File: config.mk
export PLATFORM = ihp-sg13g2
export DESIGN_NAME = imem_boot_loader
export DESIGN_NICKNAME = d
export VERILOG_FILES = /design/src/rtl/imem_boot_loader.sv
export SDC_FILE = /design/constraint.sdc
export NUM_CORES = 1
export LEC_CHECK = 0
export ABC_AREA = 0
export BUFFER_PORTS_ARGS = -buffer_cell sg13g2_buf_4
export CAP_MARGIN = 20
export CORE_MARGIN = 20
export CORE_UTILIZATION = 59
export DETAILED_ROUTE_END_ITERATION = 8
export GPL_TIMING_DRIVEN = 0
export PLACE_DENSITY = 0.82
export SYNTH_ARGS = -nofsm -noshare
export SYNTH_HDL_FRONTEND = slang
export SYNTH_SLANG_ARGS = --single-unit
File: constraint.sdc
create_clock -name clk -period 1.8 [get_ports clk]
set_input_delay 0.09 -clock clk [delete_from_list [all_inputs] [get_ports clk]]
set_output_delay 0.09 -clock clk [all_outputs]
set_load 0.05 [all_outputs]
File: src/rtl/imem_boot_loader.sv
`default_nettype none
// ============================================================================
// Module      : imem_boot_loader
// Description : Byte-stream loader for the core's instruction memory; holds
//               the core in reset until a checksummed load completes.
// Revision    : 1.0 - initial release
// ============================================================================
module imem_boot_loader #(
    parameter int ADDR_W      = 8,
    parameter int TIMEOUT_CYC = 1000000
) (
    input  logic              clk,
    input  logic              rst,
    input  logic              start,
    input  logic              in_valid,
    input  logic [7:0]        in_data,
    output logic              in_ready,
    output logic              imem_we,
    output logic [ADDR_W-1:0] imem_addr,
    output logic [31:0]       imem_wdata,
    output logic              cpu_rst,
    output logic              busy,
    output logic              done,
    output logic              err,
    output logic [ADDR_W:0]   words_loaded
);

    localparam logic [2:0] c_s_idle   = 3'd0;
    localparam logic [2:0] c_s_len_hi = 3'd1;
    localparam logic [2:0] c_s_len_lo = 3'd2;
    localparam logic [2:0] c_s_data   = 3'd3;
    localparam logic [2:0] c_s_csum   = 3'd4;
    localparam logic [2:0] c_s_run    = 3'd5;
    localparam logic [2:0] c_s_err    = 3'd6;

    localparam int                 c_tmo_w     = (TIMEOUT_CYC > 1) ? $clog2(TIMEOUT_CYC) : 1;
    localparam logic [c_tmo_w-1:0] c_tmo_last  = c_tmo_w'(TIMEOUT_CYC - 1);
    localparam logic [c_tmo_w-1:0] c_tmo_one   = c_tmo_w'(1);
    localparam logic [32:0]        c_max_words = 33'd1 << ADDR_W;
    localparam logic [ADDR_W:0]    c_wl_one    = (ADDR_W + 1)'(1);

    logic [2:0]         r_state;
    logic [2:0]         w_state_nxt;
    logic [7:0]         r_len_hi;
    logic [ADDR_W:0]    r_len;
    logic [23:0]        r_shift;
    logic [1:0]         r_byte_idx;
    logic [7:0]         r_csum;
    logic [c_tmo_w-1:0] r_tmo;

    logic               w_accept;
    logic               w_in_load;
    logic               w_tmo_hit;
    logic [32:0]        w_len;
    logic               w_len_bad;
    logic [ADDR_W:0]    w_wl_inc;
    logic               w_word_done;
    logic               w_last_word;
    logic [7:0]         w_csum_sum;
    logic               w_nxt_load;

    always_comb begin
        w_accept    = in_valid & in_ready;
        w_in_load   = (r_state == c_s_len_hi) || (r_state == c_s_len_lo) ||
                      (r_state == c_s_data)   || (r_state == c_s_csum);
        // An accepted byte always beats an expiring idle counter
        w_tmo_hit   = w_in_load && !w_accept && (r_tmo == c_tmo_last);
        w_len       = {17'd0, r_len_hi, in_data};
        w_len_bad   = (w_len == 33'd0) || (w_len > c_max_words);
        w_wl_inc    = words_loaded + c_wl_one;
        w_word_done = (r_byte_idx == 2'd3);
        w_last_word = (w_wl_inc == r_len);
        w_csum_sum  = r_csum + in_data;
    end

    always_comb begin
        w_state_nxt = r_state;
        case (r_state)
            c_s_idle, c_s_run, c_s_err: begin
                if (start) begin
                    w_state_nxt = c_s_len_hi;
                end
            end
            c_s_len_hi: begin
                if (w_accept) begin
                    w_state_nxt = c_s_len_lo;
                end else if (w_tmo_hit) begin
                    w_state_nxt = c_s_err;
                end
            end
            c_s_len_lo: begin
                if (w_accept) begin
                    w_state_nxt = w_len_bad ? c_s_err : c_s_data;
                end else if (w_tmo_hit) begin
                    w_state_nxt = c_s_err;
                end
            end
            c_s_data: begin
                if (w_accept) begin
                    if (w_word_done && w_last_word) begin
                        w_state_nxt = c_s_csum;
                    end
                end else if (w_tmo_hit) begin
                    w_state_nxt = c_s_err;
                end
            end
            c_s_csum: begin
                if (w_accept) begin
                    w_state_nxt = (w_csum_sum == 8'd0) ? c_s_run : c_s_err;
                end else if (w_tmo_hit) begin
                    w_state_nxt = c_s_err;
                end
            end
            default: begin
                w_state_nxt = c_s_idle;
            end
        endcase
        w_nxt_load = (w_state_nxt == c_s_len_hi) || (w_state_nxt == c_s_len_lo) ||
                     (w_state_nxt == c_s_data)   || (w_state_nxt == c_s_csum);
    end

    always_ff @(posedge clk) begin
        if (!rst) begin
            r_state      <= c_s_idle;
            r_len_hi     <= 8'd0;
            r_len        <= '0;
            r_shift      <= 24'd0;
            r_byte_idx   <= 2'd0;
            r_csum       <= 8'd0;
            r_tmo        <= '0;
            in_ready     <= 1'b0;
            imem_we      <= 1'b0;
            imem_addr    <= '0;
            imem_wdata   <= 32'd0;
            cpu_rst      <= 1'b0;
            busy         <= 1'b0;
            done         <= 1'b0;
            err          <= 1'b0;
            words_loaded <= '0;
        end else begin
            // Status outputs are a registered decode of the next state
            r_state  <= w_state_nxt;
            in_ready <= w_nxt_load;
            busy     <= w_nxt_load;
            done     <= (w_state_nxt == c_s_run);
            cpu_rst  <= (w_state_nxt == c_s_run);
            err      <= (w_state_nxt == c_s_err);
            imem_we  <= 1'b0;

            if (!w_in_load) begin
                if (start) begin
                    words_loaded <= '0;
                    r_byte_idx   <= 2'd0;
                    r_csum       <= 8'd0;
                    r_tmo        <= '0;
                end
            end else begin
                if (w_accept) begin
                    r_tmo <= '0;
                end else if (!w_tmo_hit) begin
                    r_tmo <= r_tmo + c_tmo_one;
                end

                if (w_accept) begin
                    case (r_state)
                        c_s_len_hi: begin
                            r_len_hi <= in_data;
                        end
                        c_s_len_lo: begin
                            r_len <= w_len[ADDR_W:0];
                        end
                        c_s_data: begin
                            r_shift    <= {r_shift[15:0], in_data};
                            r_csum     <= w_csum_sum;
                            r_byte_idx <= r_byte_idx + 2'd1;
                            if (w_word_done) begin
                                imem_we      <= 1'b1;
                                imem_addr    <= words_loaded[ADDR_W-1:0];
                                imem_wdata   <= {r_shift, in_data};
                                words_loaded <= w_wl_inc;
                            end
                        end
                        default: begin
                        end
                    endcase
                end
            end
        end
    end

endmodule
`default_nettype wire

; ---- Word-level counts from Yosys, hierarchy flattened
; Index checks and enable logic that the tools add are counted.
[word_totals]
regBits = 127
latchBits = 0
mem_bits_rw = 0
romBits = 0
input_bits = 12
out_inout_bits = 55
elab_cells = 91
mem_count = 0
[op_classes]
n_addsub = 4
n_mul = 0
n_div = 0
magnitude_cmp = 1
n_eq_ne = 19
shifts = 0
muxes = 28
bitwise_logic = 1
reduce_logical = 24
[ops]
columns = cell, n
row1 = 20-bit two-way mux, 4
row2 = 9-bit two-way mux, 5
row3 = 8-bit two-way mux, 4
row4 = 3-bit two-way mux, 8
row5 = 20-bit by 1-bit adder with 20-bit output (second input constant), 1
row6 = 20-bit == test (second input constant), 1
row7 = 3-bit == test (second input constant), 6
row8 = 16-bit by 9-bit greater-than comparator with 1-bit output (second input constant), 1
row9 = 16-bit zero test, 1
row10 = 3-bit case mux with 5 select lines, 1
row11 = 3-bit by 2-bit == test with 1-bit output (second input constant), 4
row12 = 3-bit AND reduction, 4
row13 = 4-bit AND reduction, 3
row14 = 2-bit two-way mux, 5
row15 = 9-bit by 1-bit adder with 9-bit output (second input constant), 1
row16 = 9-bit == test, 1
row17 = 8-bit adder, 1
row18 = 8-bit zero test, 1
row19 = 1-bit logical OR, 7
row20 = 3-bit by 1-bit == test with 1-bit output (second input constant), 2
row21 = 2-bit by 1-bit inequality test with 1-bit output (second input constant), 2
row22 = 1-bit logical AND, 3
row23 = 3-bit zero test, 1
row24 = 3-bit inequality test (second input constant), 1
row25 = 9 further kinds, 9

; ---- Longest topological paths before layout
; Gate-level depths: netlist (run 1).
[logic_depth]
word_depth = 13
mapped_depth = 12
mapped_depth_nobuf = 9

; ---- Worst setup path after synthesis (run 1)
; Ideal clock, no wire load.
[synth_path]
kind = register to register
startpoint = register words_loaded[3]
endpoint = register busy
setup_time_ns = 0.122
arrival_time_ns = 1.701
required_time_ns = 1.678
setup_slack_ns = -0.022
stages_incl_launch_ff = 11
path_buffers = 2
period_less_slack_ns = 1.822
path_cell_list = dfrbpq_1 -> buf_1 -> and4_1 -> buf_2 -> nand3_1 -> mux2_1 -> a221oi_1 -> or4_1 -> a21o_1 -> nor4_2 -> mux2_1
[synth_between]
elab_chain_cells = 10
elab_cells_between_ends = 13
cone_classes = add/sub: 1 / eq/ne: 5 / mux: 3 / reduce/logical: 4
[synth_lines]
columns = element, line
row1 = "start, declared", 25  ; output logic [ADDR_W:0] words_loaded
row2 = "start signal, assigned", 180  ; words_loaded <= w_wl_inc;
row3 = 9-bit by 1-bit adder with 9-bit output (*), 70  ; w_wl_inc = words_loaded + c_wl_one;
row4 = 9-bit == test (*), 72  ; w_last_word = (w_wl_inc == r_len);
row5 = 1-bit logical AND (*), 100  ; if (w_word_done && w_last_word) begin
row6 = 3-bit two-way mux (*), 100
row7 = 3-bit two-way mux (*), 99  ; if (w_accept) begin
row8 = 3-bit case mux with 5 select lines (*), 78  ; case (r_state)
row9 = 3-bit by 1-bit == test with 1-bit output / 3-bit by 2-bit == test with 1-bit output (equally long branches), 118  ; w_nxt_load = (w_state_nxt == c_s_len_hi) || (w_state_nxt == c_s_len_lo) ||
row10 = 1-bit logical OR (2 in series), 118
row11 = 1-bit logical OR (*), 119  ; (w_state_nxt == c_s_data) || (w_state_nxt == c_s_csum);
row12 = "end signal, assigned", 144  ; busy <= w_nxt_load;
row13 = "end, declared", 22  ; output logic busy,
; Mark *: on every way between the ends. The rest lies on a longest branch, timed or not.
; A chain may end at the register's enable or synchronous reset.

; ---- Worst setup path after layout (run 1)
[layout_path]
startpoint = register words_loaded[6]
endpoint = register busy
; The elaborated chain is that of the path after synthesis.

==> results of run 1 <==
[synth_stat cells]
| master | count |
|---|---|
| and2_1 | 17 |
| buf_2 | 9 |
| nand4_1 | 21 |
| nor4_2 | 4 |
| a22oi_1 | 8 |
| nand3b_1 | 5 |
| dfrbpq_1 | 127 |
| nand2b_1 | 16 |
| buf_8 | 1 |
| nand3_1 | 14 |
| and3_1 | 3 |
| or4_1 | 4 |
| o21ai_1 | 68 |
| tiehi | 1 |
| inv_1 | 17 |
| or2_1 | 8 |
| buf_1 | 58 |
| nor2_2 | 1 |
| nor2_1 | 59 |
| nand2_1 | 145 |
| a21o_1 | 13 |
| and4_1 | 5 |
| xnor2_1 | 24 |
| a21oi_1 | 100 |
| or3_1 | 1 |
| xor2_1 | 16 |
| a221oi_1 | 7 |
| nor2b_1 | 13 |
| nor3_1 | 10 |
| buf_4 | 2 |
| mux2_1 | 6 |
| nor4_1 | 11 |
[per-stage QoR]
step,setup TNS (ns),cell area [µm²],instances,utilization [%]
after global routing,-0.2941,16570,1130,82.27
after global placement,-0.1128,14130,981,70.14
after detailed placement,-4.337,14500,1032,71.98
after floorplan,0,13240,920,-
final,-0.001996,16570,1130,82.27
after CTS,0,16250,1100,80.68
[final cells by class]
class                   instances  area share (%)
clock inverters                 1         0.03285
multi-input cells             579           33.11
repair buffers                163           10.62
tie cells                     127           5.563
plain buffers                  66           3.384
inverters                      17          0.5585
flip-flops and latches        127           37.60
clock buffers                  50           9.122
[logic make-up after synthesis]
kind of cell / share of synthesized area, %
other: 0.05889
and+or+nand+nor: 23.37
DFF: 50.49
muxes: 0.8834
buffers and inverters: 5.256
xor gates and xnor gates: 4.712
AOI/OAI and AO/OA: 15.24
[metal layers]
metal,vias to the layer above,share of wire [%]
Metal2,3043,52
Metal3,230,43
Metal1,3346,-
Metal4,7,4.3
Metal5,-,0.17
[worst max path at each step]
stage | from | endpoint | slack (ns)
after floorplan | words_loaded[1] | busy | 0.003
after global placement | words_loaded[3] | busy | -0.11
after detailed placement | r_state[1] | words_loaded[6] | -0.25
after CTS | words_loaded[0] | busy | 0.002
after global routing | words_loaded[6] | busy | -0.11
final | words_loaded[6] | busy | -0.002
[state kept, by name, indices dropped and copies added (netlist names), 2 cells and up]
register / flops
r_csum: 8
r_len: 9
r_tmo: 20
r_shift: 24
r_state: 3
r_len_hi: 8
r_byte_idx: 2
imem_wdata: 32
words_loaded: 9
imem_addr: 8
[worst min-delay path, stage by stage]
cell and delay [ns]:
buf_4 0.06, buf_1 0.10, nand2_1 0.05, a21oi_1 0.05
[repair_timing]
item                                    in CTS  in global routing
hold buffers                                 3                  0
setup buffers                               17                 31
gates resized for setup                     18                 28
endpoints found under the setup margin      58                 79
pin swaps                                   11                 20
endpoints found under the hold margin        4                  0
gates cloned                                 0                  0
[power breakdown]
part,internal (mW),switching [mW],total [mW]
Sequential,3.84,0.00673,3.85
Combinational,0.0931,0.186,0.279
Clock,2.64,1.06,3.70
==> results by group, run 1 <==
Status
  • Status: complete, but fails checks
  • Failing checks: fanout limit, setup timing

Layout
  • Filler cell count: 786
  • Antenna diodes: 0
  • Synth-to-layout area growth: 34.45%
  • Most frequent cells in the layout: nand2_1 (143), tiehi (127), buf_1 (123)
  • Nets: 1,142
  • Multi-input logic area: 5487 µm²
  • FF/Latch Area: 6231 µm²
  • Most common cell after layout, fill and taps aside: nand2_1
  • Share of post-route cells with drive strength above 1: 14.96%

CTS
  • Inserted Clock Buffers: 49
  • Longest Clk Path Bufs: 3
  • CTS Root Cell: buf_8
  • CTS tree: built
  • CTS sink cnt: 127
  • Later-pin clock latency in the skew report: 0.36 ns
  • H-tree level count: 5
  • Reg clk slew, reported paths: 0.02 ns

STA
  • RSZ-0062 raised after global routing: yes
  • Final setup vio count: 1
  • Max Clock Freq: 554.9 MHz
  • Final period util: 100.1%
  • Max-fanout violation count: 1
  • Minimum clock period: 1.802 ns
  • Setup WS post-layout: -0.001996 ns
  • Worst Skew: 0.006164 ns
  • Slew @ Worst Pin: 0.3947 ns
  • Final hold violations: 0
  • Final hold slack: 0.02950 ns
  • Pins Over Slew Limit: 0
  • Slew headroom: 84.26%

Synthesis
  • Avg Synthesized Cell Area: 15.52 µm²
  • Synthesized flop and latch total: 127
  • Synth top area share: 50.49%
  • Post-synthesis cell count: 794
  • Synth cell types: 32
  • YS warnings: 1
  • Seq/Total Area, Yosys: 50.49%
  • Most area-consuming cells after synthesis: dfrbpq_1 (50%), nand2_1 (8.5%), a21oi_1 (7.4%)
  • Dominant cell type by area after synthesis: dfrbpq_1
  • Synth Cell Area: 12,320 µm²

Routing
  • Vias/cell: 5.864
  • Metal4 wire len: 1217 µm
  • WL/cell: 24.85 µm
  • Total wire length: 28,090 µm
  • Antenna-violating nets left: 0
  • WL Metal2: 14,620 µm
  • # DRC: 0
  • Router iterations before antenna repair: 5
  • Metal3 wire length: 12,200 µm
  • Via count: 6,626
  • Initial drt markers: 342

Worst setup path
  • Max incr delay on CP: 0.29 ns
  • CP max-delay cell: xnor2_1
  • Reg2reg end: busy
  • CP Data Arrival Time: 2.04 ns
  • Worst Path Max Fanout: 8
  • Critical Path RT: 2.04 ns
  • Worst flop-to-flop path startpoint: words_loaded[6]
  • Levels on crit path: 9
  • Worst path bufs/invs: 1
  • CP endpoint kind: flip-flop
  • Worst setup path category: flip-flop to flip-flop
  • Worst setup SP type: flip-flop
  • Cells along the critical path: xnor2_1 > nand4_1 > and4_1 > a221oi_1 > buf_2 > o21ai_1 > and2_1 > nor4_2 > mux2_1
  • Reg-to-reg setup timing slack: -0.002 ns
  • R2R depth: 9
  • Largest delay contributor family on the critical path: simple AND/OR/NAND/NOR gates

Place
  • Post-DP HPWL: 19,770 µm
  • Gp weighted congestion: 0.4995
  • I/O Buffers: 61
  • Pre-CTS setup slack: -0.2484 ns

Pwr
  • PwrDens: 472.6 nW/µm²
  • Max VDD drop: 0.01178 V
  • Leak Pwr: 345.3 nW
  • Power Total: 7.831 mW

Floorplan
  • Core footprint: 20,140 µm²
  • Die height: 184.5 µm
  • Die Wd: 184.5 µm
  • Floorplan row count: 37
  • Tap Count: 0
  • Die area: 34,050 µm²
  • Initial core utilization: 61.19%
  • IO Count: 67

Worst hold path
  • WHS Endpoint: r_len_hi[4]
  • Class of the worst hold path: primary input to flip-flop
  • Worst Hold Path Cells: 4
  • Worst Hold Launch: in_data[4]

Global routing
  • Largest net degree at the start of global routing: 17
  • Metal4 Usage GRT: 0.2131%
  • Vias in the first global route: 6,457
  • GR Overflow Total: 0
  • Metal2 usage: 27.66%
  • GRT Total Usage: 10.98%
  • First-pass GRT wire length: 43,030 µm
  • Global routing's busiest layer: Metal2
  • Initial antenna violation count: 0
  • GR Util Metal3: 17.26%

Flow run
  • Total of max-cap violations: 0
(Power assumes the default switching activity.)
==> run 2: changes to the inputs <==
--- a/config.mk
+++ b/config.mk
@@ -8,11 +8,11 @@
 export ABC_AREA = 0
 export BUFFER_PORTS_ARGS = -buffer_cell sg13g2_buf_4
 export CAP_MARGIN = 20
-export CORE_MARGIN = 20
-export CORE_UTILIZATION = 59
+export CORE_MARGIN = 17
+export CORE_UTILIZATION = 55
 export DETAILED_ROUTE_END_ITERATION = 8
 export GPL_TIMING_DRIVEN = 0
-export PLACE_DENSITY = 0.82
+export PLACE_DENSITY = 0.77
 export SYNTH_ARGS = -nofsm -noshare
 export SYNTH_HDL_FRONTEND = slang
 export SYNTH_SLANG_ARGS = --single-unit
==> run 2 against run 1 <==
Against the previous run:
- the run still ends with fanout limit, setup timing unresolved
- worst setup slack worse by 0.041 ns
- via count is 3.2% lower
- non-clock buffer count is 30 lower
- die area is 0.91% lower
- sequential cell count stayed put
- combinational power is 1% lower
- clock-buffer cell count is 1 higher
- cell count is 2.6% lower
- critical endpoint unchanged
==> results by group, run 2 (same netlist as run 1, synthesis figures left out) <==
Worst setup path
  • R2R depth: 10 (was 9)
  • CP endpoint kind: flip-flop (unchanged)
  • Worst path bufs/invs: 2 (was 1)
  • Worst flop-to-flop path startpoint: words_loaded[2] (was words_loaded[6])
  • Critical Path RT: 2.04 ns (about the same)
  • Max incr delay on CP: 0.28 ns (was 0.29 ns)
  • Largest delay contributor family on the critical path: simple AND/OR/NAND/NOR gates (unchanged)
  • Worst setup path category: flip-flop to flip-flop (unchanged)
  • CP max-delay cell: or4_1 (was xnor2_1)
  • Cells along the critical path: buf_2 > and4_1 > buf_8 > nand3_1 > mux2_1 > a221oi_1 > or4_1 > a21o_1 > nor4_2 > mux2_1 (was xnor2_1 > nand4_1 > and4_1 > a221oi_1 > buf_2 > o21ai_1 > and2_1 > nor4_2 > mux2_1)
  • CP Data Arrival Time: 2.08 ns (was 2.04 ns)
  • Most frequent CP cell: mux2_1
  • Crit path launch: words_loaded[2] (was words_loaded[6])
  • Levels on crit path: 10 (was 9)
  • Worst Path Max Fanout: 8 (unchanged)
  • Worst setup SP type: flip-flop (unchanged)

Place
  • Post-DP HPWL: 19,700 µm (was 19,770 µm)
  • Pre-CTS setup slack: -0.2268 ns (was -0.2484 ns)
  • Gp weighted congestion: 0.4966 (was 0.4995)
  • I/O Buffers: 61 (unchanged)
  • Placed Area: 14,500 µm² (unchanged)
  • Placed cells: 1,032 (unchanged)

Floorplan
  • Initial core utilization: 56.00% (was 61.19%)
  • Die Wd: 183.7 µm (was 184.5 µm)
  • Floorplan row count: 39 (was 37)
  • Die height: 183.7 µm (was 184.5 µm)
  • IO Count: 67 (unchanged)
  • Tap Count: 0 (unchanged)
  • Core footprint: 22,010 µm² (was 20,140 µm²)
  • Die area: 33,740 µm² (was 34,050 µm²)

Routing
  • WL/cell: 24.10 µm (was 24.85 µm)
  • Router iterations before antenna repair: 4 (was 5)
  • Antenna-violating nets left: 0 (unchanged)
  • Via count: 6,417 (was 6,626)
  • # DRC: 0 (unchanged)
  • Initial drt markers: 416 (was 342)
  • Total wire length: 26,540 µm (was 28,090 µm)
  • Vias/cell: 5.828 (was 5.864)

STA
  • Slew @ Worst Pin: 0.4056 ns (was 0.3947 ns)
  • Pins Over Slew Limit: 0 (unchanged)
  • Final setup vio count: 1 (unchanged)
  • Worst Skew: 0.009297 ns (was 0.006164 ns)
  • Final hold violations: 0 (unchanged)
  • Max-fanout violation count: 1 (unchanged)
  • Max Clock Freq: 542.6 MHz (was 554.9 MHz)
  • Final period util: 102.4% (was 100.1%)
  • Minimum clock period: 1.843 ns (was 1.802 ns)
  • RSZ-0062 raised after global routing: yes (unchanged)
  • Slew headroom: 83.82% (was 84.26%)
  • Setup WS post-layout: -0.04313 ns (was -0.001996 ns)

Layout
  • Final non-filler cell total: 1,101 (was 1,130)
  • Design area: 16,310 µm² (was 16,570 µm²)
  • Most common cell after layout, fill and taps aside: nand2_1 (unchanged)
  • Antenna diodes: 0 (unchanged)
  • Nets: 1,112 (was 1,142)
  • Most frequent cells in the layout: nand2_1 (144), tiehi (127), dfrbpq_1 (124) (was nand2_1 (143), tiehi (127), buf_1 (123))
  • Share of post-route cells with drive strength above 1: 14.26% (was 14.96%)
  • Most flops, register: imem_wdata (unchanged)
  • Synth-to-layout area growth: 32.36% (was 34.45%)
  • Largest register FFs: 32 (unchanged)
  • Biggest registers after layout: imem_wdata: 32 flops, r_shift: 24 flops, r_tmo: 20 flops (unchanged)

Pwr
  • Power Total: 7.833 mW (was 7.831 mW)
  • PwrDens: 480.2 nW/µm² (was 472.6 nW/µm²)
  • Max VDD drop: 0.006102 V (was 0.01178 V)
  • Leak Pwr: 472.2 nW (was 345.3 nW)

CTS
  • H-tree level count: 5 (unchanged)
  • CTS sink cnt: 127 (unchanged)
  • Longest Clk Path Bufs: 3 (unchanged)
  • Reg clk slew, reported paths: 0.03 ns (was 0.02 ns)
  • Later-pin clock latency in the skew report: 0.37 ns (was 0.36 ns)
  • Inserted Clock Buffers: 49 (unchanged)
  • CTS Root Cell: buf_8 (unchanged)
  • CTS tree: built (unchanged)

Global routing
  • GR Overflow Total: 0 (unchanged)
  • First-pass GRT wire length: 41,280 µm (was 43,030 µm)
  • GRT Total Usage: 10.57% (was 10.98%)
  • Vias in the first global route: 6,313 (was 6,457)
  • Initial antenna violation count: 0 (unchanged)
  • Largest net degree at the start of global routing: 17 (unchanged)

Worst hold path
  • Worst Hold Path Cells: 3 (was 4)
  • Worst Hold Launch: rst (was in_data[4])
  • Class of the worst hold path: primary input to flip-flop (unchanged)

Status
  • Status: complete, but fails checks (unchanged)
  • Failing checks: fanout limit, setup timing (unchanged)

Flow run
  • Total of max-cap violations: 0 (unchanged)
run 2: changes by cell type in the layout (fill, tap and decap cells not counted), sizes merged:
| cell | delta |
|---|---|
| buf | -29 |
run 2: per-layer routing:
layer,track usage [%],up-vias,routed length (µm)
Metal1,-,3290,-
Metal3,17.18,197,12040
Metal4,0.06644,0,1111
Metal2,25.99,2930,13380
Metal5,0,-,0
run 2: timing repair:
action	4_1_cts	5_1_grt
resized for setup	9	25
hold buffers	3	0
pin swaps	5	12
endpoints found under the hold margin	4	0
endpoints found under the setup margin	56	68
setup buffers	8	10
run 2: metrics by stage:
stage	setup TNS, ns	utilization [%]	hold WS [ns]
2_1_floorplan	0	-	0.2618
3_3_place_gp	-0.1803	64.19	0.2704
3_5_place_dp	-4.973	65.88	0.2839
4_1_cts	-0.07563	73.43	0.02595
5_1_grt	-0.1473	74.12	0.03161
6_report	-0.04313	74.12	0.03958
run 2: final timing paths:
path                   end  slack, ns
min              r_csum[6]       0.04
max reg2reg           busy      -0.04
min reg2reg  r_byte_idx[1]       0.29
max                   busy      -0.04
run 2: cell type report:
cell class              count  area (µm²)
repair buffers            133        1520
plain buffers              66       542.5
flip-flops and latches    127        6227
multi-input cells         579        5483
tie cells                 127       921.7
clock buffers              51        1519
inverters                  17       92.53
fillers                   962        5695
clock inverters             1       5.443
run 2: power by group:
part | internal [mW] | switching [mW]
sequential | 3.84 | 0.00674
combinational | 0.0913 | 0.184
clock | 2.64 | 1.06
run 2: worst reg2reg max path, stage delays in order, from the launching register on:
cell and delay [ns]:
dfrbpq_2 0.19, buf_2 0.13, and4_1 0.20, buf_8 0.09, nand3_1 0.11, mux2_1 0.19, a221oi_1 0.08, or4_1 0.28
a21o_1 0.14, nor4_2 0.12, mux2_1 0.18
==> run 3: changes to the inputs <==
--- a/config.mk
+++ b/config.mk
@@ -5,7 +5,6 @@
 export SDC_FILE = /design/constraint.sdc
 export NUM_CORES = 1
 export LEC_CHECK = 0
-export ABC_AREA = 0
 export BUFFER_PORTS_ARGS = -buffer_cell sg13g2_buf_4
 export CAP_MARGIN = 20
 export CORE_MARGIN = 17
@@ -13,6 +12,7 @@
 export DETAILED_ROUTE_END_ITERATION = 8
 export GPL_TIMING_DRIVEN = 0
 export PLACE_DENSITY = 0.77
+export RECOVER_POWER = 100
 export SYNTH_ARGS = -nofsm -noshare
 export SYNTH_HDL_FRONTEND = slang
 export SYNTH_SLANG_ARGS = --single-unit
==> run 3 against run 2 <==
Against the previous run:
- sequential cell count stayed put
- clock power about the same
- critical path type unchanged
- largest power group unchanged
- sequential power is essentially flat
- highest routed layer unchanged
- the flow still finishes with violations (fanout limit, setup timing)
==> results by group, run 3 (same netlist as run 1, synthesis figures left out) <==
Status
  • Status: complete, but fails checks (unchanged)
  • Failing checks: fanout limit, setup timing (unchanged)

CTS
  • CTS sink cnt: 127 (unchanged)
  • H-tree level count: 5 (unchanged)
  • Inserted Clock Buffers: 49 (unchanged)
  • CTS tree: built (unchanged)
  • CTS Root Cell: buf_8 (unchanged)
  • Longest Clk Path Bufs: 3 (unchanged)
  • Reg clk slew, reported paths: 0.03 ns (about the same)
  • Later-pin clock latency in the skew report: 0.37 ns (about the same)

Floorplan
  • Tap Count: 0 (unchanged)
  • Die Wd: 183.7 µm (unchanged)
  • Die area: 33,740 µm² (unchanged)
  • Core footprint: 22,010 µm² (unchanged)
  • IO Count: 67 (unchanged)
  • Die height: 183.7 µm (unchanged)
  • Initial core utilization: 56.00% (unchanged)
  • Floorplan row count: 39 (unchanged)

Routing
  • WL/cell: 24.20 µm (was 24.10 µm)
  • Vias/cell: 5.849 (was 5.828)
  • # DRC: 0 (unchanged)
  • Total wire length: 26,650 µm (was 26,540 µm)
  • Antenna-violating nets left: 0 (unchanged)
  • Via count: 6,440 (was 6,417)
  • Router iterations before antenna repair: 5 (was 4)
  • Initial drt markers: 400 (was 416)

STA
  • Slew @ Worst Pin: 0.4055 ns (was 0.4056 ns)
  • RSZ-0062 raised after global routing: yes (unchanged)
  • Final period util: 102.3% (was 102.4%)
  • Final setup vio count: 2 (was 1)
  • Setup WS post-layout: -0.04134 ns (was -0.04313 ns)
  • Max-fanout violation count: 1 (unchanged)
  • Pins Over Slew Limit: 0 (unchanged)
  • Max Clock Freq: 543.1 MHz (was 542.6 MHz)
  • Final hold slack: 0.03612 ns (was 0.03958 ns)
  • Slew headroom: 83.83% (was 83.82%)
  • Minimum clock period: 1.841 ns (was 1.843 ns)
  • Final hold violations: 0 (unchanged)
  • Worst Skew: 0.01101 ns (was 0.009297 ns)

Worst setup path
  • Worst flop-to-flop path startpoint: words_loaded[2] (unchanged)
  • Critical Path RT: 2.04 ns (about the same)
  • Worst Path Max Fanout: 8 (unchanged)
  • Crit path launch: words_loaded[2] (unchanged)
  • Most frequent CP cell: mux2_1 (unchanged)
  • CP Data Arrival Time: 2.08 ns (about the same)
  • Worst setup SP type: flip-flop (unchanged)
  • R2R depth: 10 (unchanged)
  • Max incr delay on CP: 0.28 ns (about the same)
  • Reg2reg end: busy (unchanged)
  • CP max-delay cell: or4_1 (unchanged)
  • Cells along the critical path: buf_2 > and4_1 > buf_8 > nand3_1 > mux2_1 > a221oi_1 > or4_1 > a21o_1 > nor4_2 > mux2_1 (unchanged)
  • Reg-to-reg setup timing slack: -0.04 ns (about the same)
  • Worst setup path category: flip-flop to flip-flop (unchanged)
  • Crit path capture: busy (unchanged)
  • CP endpoint kind: flip-flop (unchanged)

Layout
  • Design area: 15,870 µm² (was 16,310 µm²)
  • Most flops, register: imem_wdata (unchanged)
  • Share of post-route cells with drive strength above 1: 8.447% (was 14.26%)
  • Largest register FFs: 32 (unchanged)
  • Antenna diodes: 0 (unchanged)
  • Nets: 1,112 (unchanged)
  • Multi-input logic area: 5461 µm² (was 5483 µm²)
  • Most common cell after layout, fill and taps aside: buf_1 (was nand2_1)
  • Most frequent cells in the layout: buf_1 (165), nand2_1 (145), tiehi (127) (was nand2_1 (144), tiehi (127), dfrbpq_1 (124))
  • Biggest registers after layout: imem_wdata: 32 flops, r_shift: 24 flops, r_tmo: 20 flops (unchanged)
  • Synth-to-layout area growth: 28.74% (was 32.36%)
  • Filler cell count: 1,006 (was 962)
  • FF/Latch Area: 6227 µm² (unchanged)

Global routing
  • GR Overflow Total: 0 (unchanged)
  • Vias in the first global route: 6,313 (unchanged)
  • Initial antenna violation count: 0 (unchanged)
  • First-pass GRT wire length: 41,280 µm (unchanged)
  • GRT Total Usage: 10.57% (unchanged)
  • Largest net degree at the start of global routing: 17 (unchanged)

Pwr
  • PwrDens: 493.5 nW/µm² (was 480.2 nW/µm²)
  • Leak Pwr: 483.5 nW (was 472.2 nW)
  • Power Total: 7.829 mW (was 7.833 mW)
  • Max VDD drop: 0.006241 V (was 0.006102 V)

Place
  • Gp weighted congestion: 0.4966 (unchanged)
  • Pre-CTS setup slack: -0.2268 ns (unchanged)
  • Post-DP HPWL: 19,700 µm (unchanged)
  • Placed Area: 14,500 µm² (unchanged)
  • I/O Buffers: 61 (unchanged)

Worst hold path
  • Class of the worst hold path: primary input to flip-flop (unchanged)
  • Worst Hold Launch: rst (unchanged)

Flow run
  • Total of max-cap violations: 0 (unchanged)
run 3: cell types whose count changed in the layout (fill, tap and decap cells not counted):
cell	delta
buf_1	+61
buf_4	-55
buf_2	-5
buf_8	-1
nand2_1	+1
nand2_2	-1
nor3_1	+1
nor3_2	-1
nor4_1	+1
nor4_2	-1
run 3: what timing repair did:
action | CTS | global route
setup buffers | 8 | 10
endpoints found under the setup margin | 56 | 68
hold endpoints to repair | 4 | 0
hold buffers | 3 | 0
pin swaps | 5 | 12
resized for setup | 9 | 25
run 3: final cells by class:
class,count,share of cell area [%]
Inverter,17,0.5833
Buffer,66,3.305
Timing Repair Buffer,133,7.022
Clock buffer,51,9.572
Sequential cell,127,39.25
Multi-Input combinational cell,579,34.42
Clock inverter,1,0.03431
Tie cell,127,5.810
run 3: layer usage:
| layer | track usage, % | wire length, µm | vias to the layer above |
|---|---|---|---|
| Metal1 | - | - | 3290 |
| Metal2 | 25.99 | 13610 | 2974 |
| Metal3 | 17.18 | 12090 | 176 |
| Metal4 | 0.06644 | 948 | 0 |
| Metal5 | 0 | 0 | - |
run 3: where the power goes:
part           internal [mW]  switching (mW)
Combinational         0.0836           0.183
Clock                   2.64            1.07
Sequential              3.84         0.00635
run 3: per-stage QoR:
stage	util, %	std cells	setup TNS (ns)
final	72.09	1101	-0.04457
after global routing	72.09	1101	-1.546
after CTS	73.43	1095	-0.07563
after detailed placement	65.88	1032	-4.973
after global placement	64.19	981	-0.1803
after floorplan	-	920	0
run 3: worst min path at each step:
stage / to / cells past startpoint
after global placement: r_byte_idx[1] / 2
after global routing: r_csum[6] / 3
after floorplan: r_byte_idx[1] / 2
final: r_csum[6] / 3
after CTS: r_csum[6] / 3
after detailed placement: imem_wdata[30] / 2
run 3: worst max-delay path: cells and delay by family, from the launching register on:
kind / cells / cell delay, ns
buf+inv: 2 / 0.22
flops: 1 / 0.18
mux: 2 / 0.37
compound gates: 2 / 0.22
simple gates: 4 / 0.72
